<file path="src/rtl/nand_sequencer.sv">
// Evaluates 1-bit logic ops as a serial sequence of NAND steps on one shared gate; req/rsp valid-ready.
// XNOR (opcode 110) is only executed when NAND_SEQ_XNOR_EN is defined, otherwise it returns err.
module nand_gate (
  input  logic a,
  input  logic b,
  output logic y
);
  assign y = ~(a & b);
endmodule

module nand_sequencer #(
  parameter int CNT_W = 16
) (
  input  logic             clk,
  input  logic             rst,
  input  logic             req_valid,
  output logic             req_ready,
  input  logic [2:0]       req_op,
  input  logic             in0,
  input  logic             in1,
  output logic             rsp_valid,
  input  logic             rsp_ready,
  output logic             out,
  output logic             err,
  output logic             busy,
  output logic [CNT_W-1:0] ops_done
);

`ifdef NAND_SEQ_XNOR_EN
  localparam logic XNOR_EN = 1'b1;
`else
  localparam logic XNOR_EN = 1'b0;
`endif

  typedef enum logic [1:0] {IDLE, EXEC, DONE} state_t;

  state_t           state_q, state_d;
  logic             a_q, a_d, b_q, b_d;
  logic [2:0]       op_q, op_d, step_q, step_d;
  logic             t0_q, t0_d, t1_q, t1_d, t2_q, t2_d, r_q, r_d;
  logic             out_q, out_d, err_q, err_d;
  logic [CNT_W-1:0] cnt_q, cnt_d;

  logic       nx, ny, nz;
  logic [1:0] dst;  // 0:t0 1:t1 2:t2 3:r
  logic       last;
  logic       legal;

  nand_gate u_nand_gate (.a(nx), .b(ny), .y(nz));

  assign legal = (req_op != 3'b111) && ((req_op != 3'b110) || XNOR_EN);

  // Step table: gate operands, destination and final-step flag per opcode/step.
  always_comb begin
    nx   = a_q;
    ny   = b_q;
    dst  = 2'd3;
    last = 1'b1;
    case (op_q)
      3'b001: ny = a_q;
      3'b010: begin
        last = (step_q == 3'd1);
        if (step_q == 3'd0) dst = 2'd0;
        else begin nx = t0_q; ny = t0_q; end
      end
      3'b011, 3'b100: begin
        last = (step_q == ((op_q == 3'b100) ? 3'd3 : 3'd2));
        case (step_q)
          3'd0:    begin ny = a_q; dst = 2'd0; end
          3'd1:    begin nx = b_q; dst = 2'd1; end
          3'd2:    begin nx = t0_q; ny = t1_q; end
          default: begin nx = r_q; ny = r_q; end
        endcase
      end
      3'b101, 3'b110: begin
        last = (step_q == ((op_q == 3'b110) ? 3'd4 : 3'd3));
        case (step_q)
          3'd0:    dst = 2'd0;
          3'd1:    begin ny = t0_q; dst = 2'd1; end
          3'd2:    begin nx = b_q; ny = t0_q; dst = 2'd2; end
          3'd3:    begin nx = t1_q; ny = t2_q; end
          default: begin nx = r_q; ny = r_q; end
        endcase
      end
      default: ;
    endcase
  end

  always_comb begin
    state_d = state_q;
    a_d     = a_q;
    b_d     = b_q;
    op_d    = op_q;
    step_d  = step_q;
    t0_d    = t0_q;
    t1_d    = t1_q;
    t2_d    = t2_q;
    r_d     = r_q;
    out_d   = out_q;
    err_d   = err_q;
    cnt_d   = cnt_q;
    case (state_q)
      IDLE: begin
        if (req_valid) begin
          a_d    = in0;
          b_d    = in1;
          op_d   = req_op;
          step_d = 3'd0;
          if (legal) begin
            state_d = EXEC;
          end else begin
            state_d = DONE;
            out_d   = 1'b0;
            err_d   = 1'b1;
          end
        end
      end
      EXEC: begin
        case (dst)
          2'd0:    t0_d = nz;
          2'd1:    t1_d = nz;
          2'd2:    t2_d = nz;
          default: r_d  = nz;
        endcase
        step_d = step_q + 3'd1;
        if (last) begin
          state_d = DONE;
          out_d   = nz;
          err_d   = 1'b0;
        end
      end
      DONE: begin
        if (rsp_ready) begin
          state_d = IDLE;
          cnt_d   = cnt_q + 1'b1;
          out_d   = 1'b0;
          err_d   = 1'b0;
        end
      end
      default: state_d = IDLE;
    endcase
  end

  always_ff @(posedge clk) begin
    if (rst) begin
      state_q <= IDLE;
      a_q     <= 1'b0;
      b_q     <= 1'b0;
      op_q    <= 3'd0;
      step_q  <= 3'd0;
      t0_q    <= 1'b0;
      t1_q    <= 1'b0;
      t2_q    <= 1'b0;
      r_q     <= 1'b0;
      out_q   <= 1'b0;
      err_q   <= 1'b0;
      cnt_q   <= '0;
    end else begin
      state_q <= state_d;
      a_q     <= a_d;
      b_q     <= b_d;
      op_q    <= op_d;
      step_q  <= step_d;
      t0_q    <= t0_d;
      t1_q    <= t1_d;
      t2_q    <= t2_d;
      r_q     <= r_d;
      out_q   <= out_d;
      err_q   <= err_d;
      cnt_q   <= cnt_d;
    end
  end

  assign req_ready = (state_q == IDLE);
  assign rsp_valid = (state_q == DONE);
  assign busy      = (state_q != IDLE);
  assign out       = out_q;
  assign err       = err_q;
  assign ops_done  = cnt_q;

endmodule
</file>
<file path="config.mk">
export PLATFORM = asap7
export DESIGN_NAME = nand_sequencer
export DESIGN_NICKNAME = d
export VERILOG_FILES = /design/src/rtl/nand_sequencer.sv
export SDC_FILE = /design/constraint.sdc
export NUM_CORES = 1
export LEC_CHECK = 0
export BUFFER_PORTS_ARGS = -buffer_cell BUFx2_ASAP7_75t_R
export CAP_MARGIN = 20
export CORE_AREA = 0.8 0.8 9.6 10.7
export CORNER = BC
export DETAILED_ROUTE_END_ITERATION = 8
export DIE_AREA = 0 0 10.4 11.5
export GPL_ROUTABILITY_DRIVEN = 0
export PLACE_DENSITY_LB_ADDON = 0.05
export SLEW_MARGIN = 25
export SYNTH_ARGS = -nofsm -noshare
export SYNTH_HDL_FRONTEND = slang
export SYNTH_HIERARCHICAL = 1
export SYNTH_MINIMUM_KEEP_SIZE = 0
export SYNTH_SLANG_ARGS = --single-unit
export TNS_END_PERCENT = 20
</file>
<file path="constraint.sdc">
# times in ps, capacitances in fF
create_clock -name clk -period 400 [get_ports clk]
set_input_delay 40 -clock clk [delete_from_list [all_inputs] [get_ports clk]]
set_output_delay 40 -clock clk [all_outputs]
set_load 0.5 [all_outputs]
</file>
Word-level counts from Yosys, hierarchy flattened
Index checks and enable logic that the tools add are counted.
{ "word_totals": {"ff_bits": 32, "latch_bits": 0, "mem_bits_rw": 0, "romBits": 0, "inputBits": 9, "out_inout_bits": 21, "wordCells": 90, "n_memories": 0} }
{ "op_classes": {"n_addsub": 2, "n_mul": 0, "div_mod_pow": 0, "order_cmp": 0, "eq_ne": 21, "n_shift": 0, "mux": 31, "n_bitwise": 3, "reduce_logical": 21} }
{ "ops": {"columns": ["operator", "n"], "rows": [
  ["1-bit one-hot mux with 3 select lines", 8],
  ["2-bit one-hot mux with 3 select lines", 3],
  ["16-bit by 1-bit adder with 16-bit output (second input constant)", 1],
  ["2-bit AND reduction", 7],
  ["3-bit by 2-bit == test with 1-bit output (second input constant)", 4],
  ["1-bit two-way mux", 10],
  ["2-bit two-way mux", 5],
  ["3-bit == test (second input constant)", 3],
  ["2-bit OR reduction", 4],
  ["3-bit by 1-bit == test with 1-bit output (second input constant)", 2],
  ["3-bit two-way mux", 2],
  ["2-bit inequality test (second input constant)", 3],
  ["3-bit inequality test (second input constant)", 2],
  ["3-bit one-hot mux with 2 select lines", 1],
  ["5-bit AND reduction", 1],
  ["2-bit by 1-bit == test with 1-bit output (second input constant)", 2],
  ["2-bit == test (second input constant)", 2],
  ["2-bit logical NOT", 2],
  ["1-bit one-hot mux with 4 select lines", 1],
  ["2-bit one-hot mux with 2 select lines", 1],
  ["2-bit nonzero test", 2],
  ["3-bit by 1-bit adder with 3-bit output (second input constant)", 1],
  ["3-bit by 2-bit == test with 1-bit output", 1],
  ["3-bit == test", 1],
  ["8 further kinds", 9]
]} }

Longest topological paths before layout
Gate-level depths: netlist (run 1).
{ "logic_depth": {"depth_word": 8, "depth_mapped": 11, "depth_no_buf": 10} }

By module
Netlist (run 1), hierarchy kept.
{ "by_module_without_submodules": {"columns": ["mod", "instances", "cells_per_inst", "area_per_inst_um2", "seq_area_each_um2"], "rows": [
  ["nand_sequencer", 1, 244, 28.781, 9.331],
  ["nand_gate", 1, 1, 0.146, 0.000]
]} }

Worst setup path after synthesis (run 1)
No wires, ideal clock.
{ "synth_timing": {"path_type": "register -> register", "startpoint": "register step_q[1]", "endpoint": "register out_q, in the netlist out", "setup_ps": 14.8, "t_arrival_ps": 222.9, "required_time_ps": 385.2, "setup_slack_ps": 162.3, "stages_incl_launch_ff": 12, "path_buffers": 1, "synth_period_minus_slack_ps": 237.7, "path_cell_list": "DFFHQNx1 BUFx2 INVx1 OA21x2 OA21x2 OR3x1 INVx1 OR4x1 NAND2x2 INVx1 OR4x1 AOI21x1"} }
{ "synth_via": {"elab_chain_len": 8, "word_cells_on_any_way": 23, "classes_between": "eq/ne: 6; mux: 11; bitwise: 2; reduce/logical: 4"} }
{ "synth_lines": {"columns": ["element", "line_no", "rtl"], "rows": [
  ["from (decl)", "39", "logic [2:0] op_q, op_d, step_q, step_d;"],
  ["from (signal assigned)", "163", "step_q <= step_d;"],
  ["3-bit by 1-bit == test with 1-bit output / 3-bit logical NOT (equally long branches)", "68, 77, 63", null],
  ["2-bit OR reduction (no source line)", null, null],
  ["1-bit one-hot mux with 3 select lines", "77", "case (step_q)"],
  ["1-bit one-hot mux with 3 select lines *", "59", "case (op_q)"],
  ["via nx", "44", "logic nx, ny, nz;"],
  ["1-bit bitwise AND *", "8", "assign y = ~(a & b);"],
  ["1-bit inverter *", "8", null],
  ["via nz", "44", null],
  ["1-bit two-way mux *", "126", "if (last) begin"],
  ["1-bit one-hot mux with 3 select lines *", "102", "case (state_q)"],
  ["to (signal assigned)", "168", "out_q <= out_d;"],
  ["to (decl)", "41", "logic out_q, out_d, err_q, err_d;"]
]} }
Mark *: on every way through the listed nets, which the timed path passes. The rest lies on a longest branch. The select of a mux whose other input is x is not followed.
A chain may end at the register's enable or synchronous reset.

Worst setup path after layout (run 1)
{ "layout_timing": {"startpoint": "register step_q[0]", "endpoint": "register out_q, in the netlist out"} }
The elaborated chain is that of the path after synthesis.

==> impl_results.md, run 1 <==
- Syn Area/Cell: 0.118 µm²
- Clock skew: about 3.8 ps
- First-pass GRT wire length: 935 µm
- DIE HEIGHT: about 12 µm
- DRC errors left: 0
- Worst hold path class: in2reg
- Min cycle time layout: 256 ps
- R2R cell count: 10
- Cell accounting for the most synthesized area: DFFHQNx1
- Mapped Cells: approximately 250
- Worst R2R Start: step_q[0]
- Worst hold stages: 2
- Vias per std cell: 6.16
- Hold_buf cts: 0
- Die area: 120 µm²
- Vias: 2089
- Routed WL: approximately 580 µm
- Relative slew slack: 57.9%
- Final hold violations: 0
- Die Width: approximately 10 µm
- Vias in the first global route: between 2000 and 2500
- Arr. time, crit path: 287 ps
- Top FF cell, synth: DFFHQNx1
- Ranking of synthesized cells by area: DFFHQNx1, NAND2x1, INVx1
- DR iter-0 viols: 31
- Crit-path max cell delay: ~70 ps
- Max Clk Rate: a little under 4 GHz
- CTS Buf Count: 5
- Largest net degree at the start of global routing: 30
- Crit-path cells: INVx1 > AO21x1 > OA21x2 > OR3x1 > INVx1 > OR4x1 > NAND2x2 > INVx1 > OR4x1 > AOI21x1
- Actual slew at the worst max-slew pin: approximately 130 ps
- P&R area growth vs syn: 13.9%
- I/O Buffers: 29
- CP required: around 430 ps
- Register-to-register setup slack: 144 ps
- H-tree Lvls: 2
- Final Max Slew Viols: 0
- Static leakage: between 20 and 25 nW
- Yosys reg bits: 32
- Period utilization: about 64%
- First-pass DRT Iterations: 2
- Yosys warning total: 33
- Clk pin slew, worst setup/hold paths: between 20 and 30 ps
- Area of the multi-input gates: between 15 and 20 µm²
- CP Class: reg2reg
- Hold_sp: rst
- Worst-Skew Late Latency: a little under 40 ps
- CTS tree: built
- Yosys cell types: 32
- Most used cell along the critical path: INVx1
- Setup TNS: 0 ps
- Seq/Total Area, Yosys: about a third
- Setup Viol. Count Final: 0
- Crit path launch: step_q[0]
- Remaining antenna violation count: 0
- Worst R2R End: out
- FF+latch area: 9.33 µm²
- Crit path max fanout: 14
- Total power: 0.000333 W
- Peak supply drop: just under 2 mV
- PwrDens: 10100 mW/mm²
- Total grt overflow: 0
- Share of layout cells above drive strength 1: between 30 and 40%
- Rows: 36
- RSZ-0062 raised after global routing: false
- Outcome: finished, final reports clean
- # fillers: 461
- Final worst slack: 144 ps
- Crit. End Element: flop
- Gr usage total: 5.98%
- Root Driver: BUFx2
- Setup Buffers After CTS: 0
- WHS Endpoint: ops_done[14]
- Slowest cell on the critical path: DFFHQNx1
- Post-synth ARST share: 0%
- Post-CTS sizing: 0
- Nets: around 280
- Io pins: 30
- Post-Syn Area: about 29 µm²
- Max-cap violations: 0
- Clock Path Buffers: 2
- Setup WS pre-CTS: ~140 ps
- Setup crit start kind: flop
- Syn_nets: about 250
- # diodes: 0
- Post-synth top area share: between 30 and 40%
- Post-detailed-route wirelength per cell: 1.70 µm
- Core area: 85.0 µm²
- Clock Sinks: 32
- Worst-case hold slack: roughly 12 ps
- Starting Density: roughly a third
- Detail Placement HPWL: 437 µm
cell families after synthesis:
logic type,synth area share (%)
DFF,32.3
xor gates and xnor gates,5.09
and+or+nand+nor,29.5
buffers and inverters,9.68
AOI/OAI and AO/OA,23.4
cell usage after synthesis, types with 2 or more instances:
library cell  number
XNOR2x2            6
OAI22x1            3
AND4x1             3
INVx1             35
DFFHQNx1          32
NAND2x1           18
OR4x1              7
OA21x2             8
OR5x1              3
AO221x1            2
AOI21x1            7
OA211x2           13
OR3x1             12
NOR2x1             9
OR2x2              6
AO32x1             2
XNOR2x1            2
AND2x2            16
BUFx2             13
OAI21x1            7
AO21x1            16
AND3x1            14
NAND3x1            2
registers in the layout, indices dropped and copies added (netlist names), 2 cells and up:
signal    count
state_q       2
step_q        3
op_q          3
ops_done     16
worst max path at each step:
stage	to	slack (ps)	cells past startpoint
after global placement	out	147	10
after global routing	out	134	10
final	out	144	10
after detailed placement	out	144	10
after floorplan	out	162	11
after CTS	out	145	10
where the power goes:
group	switching (W)	total [W]	internal, W
Combinational	0.0000420	0.0000851	0.0000430
Sequential	0.0000144	0.000145	0.000130
Clock	0.0000446	0.000104	0.0000591
final cells by class:
type,count,share of cell area [%]
inverters,36,4.91
clock buffers,8,3.01
repair buffers,29,6.42
well taps,72,6.37
flip-flops and latches,32,28.3
multi-input cells,162,51.0
per-stage QoR:
step	util [%]	instance area [µm²]	cells
4_1_cts	38.8	33.0	339
3_3_place_gp	37.6	32.0	331
6_report	38.8	33.0	339
2_1_floorplan	-	28.9	245
5_1_grt	38.8	33.0	339
3_5_place_dp	37.6	32.0	331
cells in the final DEF (no fill, tap or decap), types with 2 or more instances in the layout:
cell,synthesis,routed
AND2x2,16,16
AND3x1,14,14
AND4x1,3,3
AO21x1,16,16
AO221x1,2,2
AO32x1,2,2
AOI21x1,7,7
BUFx2,13,35
DFFHQNx1,32,32
INVx1,35,35
NAND2x1,18,18
NAND3x1,2,2
NOR2x1,9,9
OA211x2,13,13
OA21x2,8,8
OAI21x1,7,7
OAI22x1,3,3
OR2x2,6,6
OR3x1,12,12
OR4x1,7,7
OR5x1,3,3
XNOR2x1,2,2
XNOR2x2,6,6
routing by layer:
layer / global-route usage [%] / wire (µm) / vias up
M1: - / - / 870
M2: 13.6 / 247 / 1114
M3: 11.8 / 281 / 75
M4: 1.77 / 25 / 30
M5: 1.99 / 19 / 0
M6: 0 / 0 / 0
M7: 0 / 0 / -
worst max-delay path: cells and delay by family, from the launching register on:
kind | cells | cell delay, ps
AND/OR/NAND/NOR | 4 | 83
flip-flops | 1 | 70
buffers and inverters | 3 | 50
AO/OA/AOI/OAI | 3 | 43
Note: power is estimated with default switching activity, not from simulation.
==> inputs of run 2 (changes only) <==
ABC_AREA = 1   (was unset)
CORE_AREA = 0.8 0.8 10.3 11.4   (was 0.8 0.8 9.6 10.7)
DIE_AREA = 0 0 11.1 12.2   (was 0 0 10.4 11.5)
clock period = 250 ps   (was 400 ps; I/O delays follow)
==> impl_results.md, run 2 <==
- Outcome: finished, final reports clean (unchanged)
- DIE HEIGHT: 12.2 µm (was 11.5 µm)
- Switching power: 0.000241 W (was 0.000101 W)
- RSZ-0062 raised after global routing: false (unchanged)
- Setup Buffers After CTS: 0 (unchanged)
- Mapped Cells: 283 (was 245)
- Vias: 2309 (was 2089)
- H-tree Lvls: 2 (unchanged)
- Crit. End Element: flop (unchanged)
- Yosys warning total: 33 (unchanged)
- Io pins: 30 (unchanged)
- Worst-Skew Late Latency: 39 ps (about the same)
- Nets: 335 (was 275)
- DRC errors left: 0 (unchanged)
- Gr usage total: 6.19% (was 5.98%)
- Syn Area/Cell: 0.118 µm² (about the same)
- Placed instance count: 392 (was 331)
- Setup Viol. Count Final: 0 (unchanged)
- Yosys reg bits: 32 (unchanged)
- Vias in the first global route: 2344 (was 2057)
- Setup TNS: 0 ps (unchanged)
- Post-Syn Area: 33.3 µm² (was 28.9 µm²)
- # fillers: 535 (was 461)
- Detail Placement HPWL: 519 µm (was 437 µm)
- Final hold violations: 0 (unchanged)
- Largest net degree at the start of global routing: 18 (was 30)
- Post-synth top area share: 28.0% (was 32.3%)
- Cell accounting for the most synthesized area: DFFHQNx1 (unchanged)
- Clock skew: 3.03 ps (was 3.78 ps)
- Static leakage: 23.7 nW (was 20.3 nW)
- Crit-path max cell delay: 52 ps (was 70 ps)
- CP required: 277 ps (was 431 ps)
- Total grt overflow: 0 (unchanged)
- CP Class: reg2reg (unchanged)
- PwrDens: 15900 mW/mm² (was 10100 mW/mm²)
- CTS tree: built (unchanged)
- I/O Buffers: 29 (unchanged)
- Combinational power share: 40.6% (was 25.5%)
- Clock share of power: 21.6% (was 31.1%)
- Setup WS pre-CTS: 18.3 ps (was 144 ps)
- DR iter-0 viols: 11 (was 31)
- Ranking of synthesized cells by area: DFFHQNx1, NOR2x1, NAND2x1 (was DFFHQNx1, NAND2x1, INVx1)
- Worst hold path class: in2reg (unchanged)
- P&R area growth vs syn: 16.5% (was 13.9%)
- Seq/Total Area, Yosys: 28.0% (was 32.3%)
- Min cycle time layout: 235 ps (was 256 ps)
- Final worst slack: 14.6 ps (was 144 ps)
- Yosys cell types: 33 (was 32)
- Final Non-Filler Cells: 405 (was 339)
- Clk pin slew, worst setup/hold paths: 25 ps (about the same)
- Root Driver: BUFx2 (unchanged)
- Slowest cell on the critical path: DFFHQNx1 (unchanged)
- Commonest cells post-synth: INVx1, DFFHQNx1, NOR2x1 (was INVx1, DFFHQNx1, NAND2x1)
- CTS Buf Count: 5 (unchanged)
- Internal Power: 0.000374 W (was 0.000232 W)
- First-pass GRT wire length: 1070 µm (was 935 µm)
- Die area: 135 µm² (was 120 µm²)
- Crit-path cells: NAND2x2 > NOR2x1 > INVx1 > OA22x2 > AO21x1 > AND3x1 > NAND2x1 > NAND2x2 > AND3x1 > NAND3x1 > AOI21x1 (was INVx1 > AO21x1 > OA21x2 > OR3x1 > INVx1 > OR4x1 > NAND2x2 > INVx1 > OR4x1 > AOI21x1)
- Clock Sinks: 32 (unchanged)
- Remaining antenna violation count: 0 (unchanged)
- Most common library cell in the layout ignoring fill and taps: INVx1
- Crit path max fanout: 5 (was 14)
- Sw Ratio: 39.2% (was 30.3%)
- Starting Density: 33.5% (was 34.0%)
- Top FF cell, synth: DFFHQNx1 (unchanged)
- Max-cap violations: 0 (unchanged)
- Post-synth ARST share: 0% (unchanged)
- Setup crit start kind: flop (unchanged)
- First-pass DRT Iterations: 3 (was 2)
- Arr. time, crit path: 262 ps (was 287 ps)
- Share of layout cells above drive strength 1: 33.9% (was 34.1%)
- Post-detailed-route wirelength per cell: 1.56 µm (was 1.70 µm)
- Syn_nets: 292 (was 254)
- Commonest non-fill, non-tap cells in the layout: INVx1, BUFx2, DFFHQNx1 (unchanged)
- Total power: 0.000615 W (was 0.000333 W)
- Core area: 99.5 µm² (was 85.0 µm²)
- Final Max Slew Viols: 0 (unchanged)
- Hold_buf cts: 5 (was 0)
- Rows: 39 (was 36)
- # diodes: 0 (unchanged)
- Vias per std cell: 5.70 (was 6.16)
- Routed WL: 630 µm (was 575 µm)
- Post-CTS sizing: 0 (unchanged)
- Seq pwr share: 37.8% (was 43.4%)
- Final Util: 39.0% (was 38.8%)
- Number of flip-flops in the largest register: 16 (unchanged)
- Die Width: 11.1 µm (was 10.4 µm)
- Relative slew slack: 78.6% (was 57.9%)
- Max Clk Rate: 4.25 GHz (was 3.90 GHz)
- Actual slew at the worst max-slew pin: 68.4 ps (was 135 ps)
- Peak supply drop: 4.20 mV (was 1.94 mV)
- Period utilization: 94.2% (was 64.1%)
- Clock Path Buffers: 2 (unchanged)
- Top-count cell post-synth: INVx1 (unchanged)
## run 2: cell types whose count changed after synthesis, sizes merged, moves of 12 or more
cell,delta
AOI21,+12
INV,+18
NAND2,+15
NOR2,+23
OA21,+13
OR3,-12
## run 2: cells by family (layout without fill, tap and decap cells)
kind of cell | Yosys count | count (layout) | share of synthesized area, %
DFF | 32 | 32 | 28.0
xor gates and xnor gates | 1 | 1 | 0.482
AOI/OAI and AO/OA | 75 | 75 | 24.8
and+or+nand+nor | 111 | 111 | 35.5
buffers and inverters | 64 | 108 | 11.2
## run 2: cell type report
| class | instances | area, µm² | area share [%] |
|---|---|---|---|
| clock buffer | 7 | 0.671 | 1.73 |
| clock inverter | 1 | 0.0729 | 0.188 |
| inverter | 54 | 2.65 | 6.84 |
| multi-input combinational | 187 | 20.3 | 52.2 |
| sequential | 32 | 9.33 | 24.1 |
| tap | 78 | 2.27 | 5.86 |
| timing repair buffer | 46 | 3.53 | 9.10 |
## run 2: routing by layer
| layer | wire length, µm | vias to the layer above | track usage (%) |
|---|---|---|---|
| M3 | 344 | 65 | 13.9 |
| M4 | 27 | 21 | 1.99 |
| M2 | 240 | 1228 | 12.2 |
| M1 | - | 995 | - |
| M5 | 18 | 0 | 1.74 |
| M6 | 0 | 0 | 0 |
| M7 | 0 | - | 0 |
## run 2: critical path: cells and delay by family, from the launching register on
kind                   cells  cell delay [ps]
AND/OR/NAND/NOR            7              112
flip-flops                 1               52
AO/OA/AOI/OAI              3               42
buffers and inverters      1               15
## run 2: final timing paths
| kind | startpoint | to | slack, ps | cells past startpoint |
|---|---|---|---|---|
| min | rst | ops_done[9] | 11 | 2 |
| max | step_q[2] | out | 15 | 11 |
| max reg2reg | step_q[2] | out | 15 | 11 |
| min reg2reg | ops_done[1] | ops_done[1] | 40 | 1 |
## run 2: through the flow
step	hold slack, ps	area (µm²)
floorplan	29.8	33.3
finish	10.6	38.8
detailed placement	39.6	37.7
global route	8.61	38.8
global placement	39.3	37.7
CTS	9.70	38.8
## run 2: power by group through the flow
stage                     clock network, W  registers (W)  logic, W
after global placement                   0       0.000241  0.000251
after detailed placement                 0       0.000241  0.000250
after global routing              0.000144       0.000234  0.000263
after floorplan                          0       0.000232  0.000224
after CTS                         0.000138       0.000233  0.000252
final                             0.000133       0.000233  0.000250
==> inputs of run 3 (changes only) <==
CORE_AREA = 0.8 0.8 10.1 11.3   (was 0.8 0.8 10.3 11.4)
DIE_AREA = 0 0 10.9 12.1   (was 0 0 11.1 12.2)
SYNTH_HIERARCHICAL = unset   (was 1)
SYNTH_MINIMUM_KEEP_SIZE = unset   (was 0)
==> impl_results.md, run 3 <==
- Setup crit start kind: flop (unchanged)
- Outcome: finished, final reports clean (unchanged)
- Largest net degree at the start of global routing: 14 (was 18)
- Max Clk Rate: 4.64 GHz (was 4.25 GHz)
- Post-detailed-route wirelength per cell: 1.54 µm (was 1.56 µm)
- Max-cap violations: 0 (unchanged)
- P&R area growth vs syn: 15.3% (was 16.5%)
- Clock Sinks: 32 (unchanged)
- Commonest cells post-synth: INVx1, NOR2x1, DFFHQNx1 (was INVx1, DFFHQNx1, NOR2x1)
- Actual slew at the worst max-slew pin: 66.5 ps (was 68.4 ps)
- I/O Buffers: 29 (unchanged)
- Final Max Slew Viols: 0 (unchanged)
- Vias: 2230 (was 2309)
- DRC errors left: 0 (unchanged)
- Cell accounting for the most synthesized area: DFFHQNx1 (unchanged)
- Ranking of synthesized cells by area: DFFHQNx1, NOR2x1, INVx1 (was DFFHQNx1, NOR2x1, NAND2x1)
- CTS Buf Count: 5 (unchanged)
- Final hold violations: 0 (unchanged)
- Slowest cell on the critical path: DFFHQNx1 (unchanged)
- Setup Viol. Count Final: 0 (unchanged)
- Worst-Skew Late Latency: 38 ps (was 39 ps)
- RSZ-0062 raised after global routing: false (unchanged)
- Crit. End Element: flop (unchanged)
- Core area: 95.3 µm² (was 99.5 µm²)
- Yosys cell types: 29 (was 33)
- # diodes: 0 (unchanged)
- Setup WS pre-CTS: 31.1 ps (was 18.3 ps)
- Yosys warning total: 1 (was 33)
- Die area: 132 µm² (was 135 µm²)
- R2R cell count: 10 (was 11)
- Remaining antenna violation count: 0 (unchanged)
- Clock Path Buffers: 2 (unchanged)
- Post-synth ARST share: 0% (unchanged)
- Arr. time, crit path: 243 ps (was 262 ps)
- Total grt overflow: 0 (unchanged)
- Io pins: 30 (unchanged)
- Worst hold stages: 2 (unchanged)
- Post-Syn Area: 32.5 µm² (was 33.3 µm²)
- DIE HEIGHT: 12.1 µm (was 12.2 µm)
- Min cycle time layout: 215 ps (was 235 ps)
- Static leakage: 22.0 nW (was 23.7 nW)
- Crit-path cells: INVx2 > NAND2x1 > NAND2x1 > NAND2x1 > OA21x2 > AND2x2 > INVx1 > NOR2x1 > OAI21x1 > AOI21x1 (was NAND2x2 > NOR2x1 > INVx1 > OA22x2 > AO21x1 > AND3x1 > NAND2x1 > NAND2x2 > AND3x1 > NAND3x1 > AOI21x1)
- Most common library cell in the layout ignoring fill and taps: INVx1 (unchanged)
- Number of flip-flops in the largest register: 16 (unchanged)
- Yosys reg bits: 32 (unchanged)
- Top FF cell, synth: DFFHQNx1 (unchanged)
- Peak supply drop: 3.08 mV (was 4.20 mV)
- Syn_nets: 285 (was 292)
- PwrDens: 15400 mW/mm² (was 15900 mW/mm²)
- Clock skew: 3.90 ps (was 3.03 ps)
- Root Driver: BUFx2 (unchanged)
- Vias in the first global route: 2245 (was 2344)
- M4 Resource Use GR: 1.90% (was 1.99%)
- CTS tree: built (unchanged)
- Share of layout cells above drive strength 1: 32.2% (was 33.9%)
- Clk pin slew, worst setup/hold paths: 23 ps (was 25 ps)
- Final worst slack: 34.7 ps (was 14.6 ps)
- CP Class: reg2reg (unchanged)
- Starting Density: 34.1% (was 33.5%)
- Seq/Total Area, Yosys: 28.7% (was 28.0%)
- Mapped Cells: 276 (was 283)
- H-tree Lvls: 2 (unchanged)
- Commonest non-fill, non-tap cells in the layout: INVx1, BUFx2, NOR2x1 (was INVx1, BUFx2, DFFHQNx1)
- Dpl cell area: 36.5 µm² (was 37.7 µm²)
- Rows: 38 (was 39)
- Die Width: 10.9 µm (was 11.1 µm)
- Detail Placement HPWL: 496 µm (was 519 µm)
- Period utilization: 86.1% (was 94.2%)
- Crit path max fanout: 6 (was 5)
- Setup TNS: 0 ps (unchanged)
- Post-synth top area share: 28.7% (was 28.0%)
- Top-count cell post-synth: INVx1 (unchanged)
- Relative slew slack: 79.2% (was 78.6%)
- Post-route cell area: 37.5 µm² (was 38.8 µm²)
- Most used cell along the critical path: NAND2x1
- DR iter-0 viols: 31 (was 11)
- Crit-path max cell delay: 58 ps (was 52 ps)
- CP required: 278 ps (was 277 ps)
- Setup Buffers After CTS: 0 (unchanged)
- Syn Area/Cell: 0.118 µm² (about the same)
- Worst hold path class: in2reg (unchanged)
- First-pass DRT Iterations: 2 (was 3)
- Vias per std cell: 5.72 (was 5.70)
- Gr usage total: 5.90% (was 6.19%)
- Nets: 323 (was 335)
- First-pass GRT wire length: 996 µm (was 1070 µm)
- M2 Use GR: 11.9% (was 12.2%)
- Gr busiest metal: M3 (unchanged)
- Routed WL: 600 µm (was 630 µm)
- M3 Use GR: 12.8% (was 13.9%)
-- run 3: cell count changes in the layout (fill, tap and decap cells not counted), moves of 3 or more --
cell	change
NAND2x1	-5
NAND3x2	+3
INVx1	+5
AND3x1	-7
OAI21x1	+4
NAND3x1	-5
INVx4	-3
NAND2x2	-6
NOR2x1	+5
BUFx3	-7
NOR2x2	+4
-- run 3: layout make-up --
class                           instances  area, µm²
Inverter                               56       2.60
Fill cell                             558       57.8
Sequential cell                        32       9.33
Tap cell                               76       2.22
Timing Repair Buffer                   39       2.92
Clock buffer                            7      0.671
Multi-Input combinational cell        180       19.8
-- run 3: metrics by stage --
step           std cells  power, W  hold slack [ps]  util (%)
5_1_grt              390  0.000601            0.663      39.4
2_1_floorplan        276  0.000434             30.6         -
3_3_place_gp         378  0.000461             42.1      38.3
3_5_place_dp         378  0.000460             42.3      38.3
4_1_cts              390  0.000584             1.83      39.4
6_report             390  0.000578             3.31      39.4
-- run 3: logic make-up (layout without fill, tap and decap cells) --
kind of cell    Yosys count  in the layout  synth area share (%)
compound gates           74             74                  24.5
buf+inv                  64            102                  10.5
simple gates            103            103                  34.8
xor+xnor                  3              3                  1.48
flops                    32             32                  28.7
-- run 3: critical path, delay by kind of cell, from the launching register on --
family | cells | cell delay (ps)
AO/OA/AOI/OAI | 3 | 44
flip-flops | 1 | 58
AND/OR/NAND/NOR | 5 | 75
buffers and inverters | 2 | 26
-- run 3: worst paths after layout --
check | start | endpoint | slack, ps
worst max register to register | op_q[2] | t0_q | 35
worst min-delay path | rst | out | 3
worst min register to register | ops_done[14] | ops_done[14] | 45
worst max-delay path | op_q[2] | t0_q | 35
-- run 3: layer usage --
metal | vias to the layer above | routed length, µm
M2 | 1186 | 241
M3 | 71 | 316
M4 | 23 | 24
M6 | 0 | 0
M5 | 0 | 17
M7 | - | 0
M1 | 950 | -
-- run 3: report_power, final --
group	leakage, nW	internal, W	switching [W]	total (W)
sequential	5.24	0.000216	0.0000176	0.000233
combinational	16.3	0.0000880	0.000132	0.000220
clock	0.489	0.0000589	0.0000663	0.000125
total	22.0	0.000362	0.000215	0.000578
-- run 3: what timing repair did --
item,CTS,global route
resized for setup,0,0
hold endpoints to repair,5,0
hold buffers,5,0
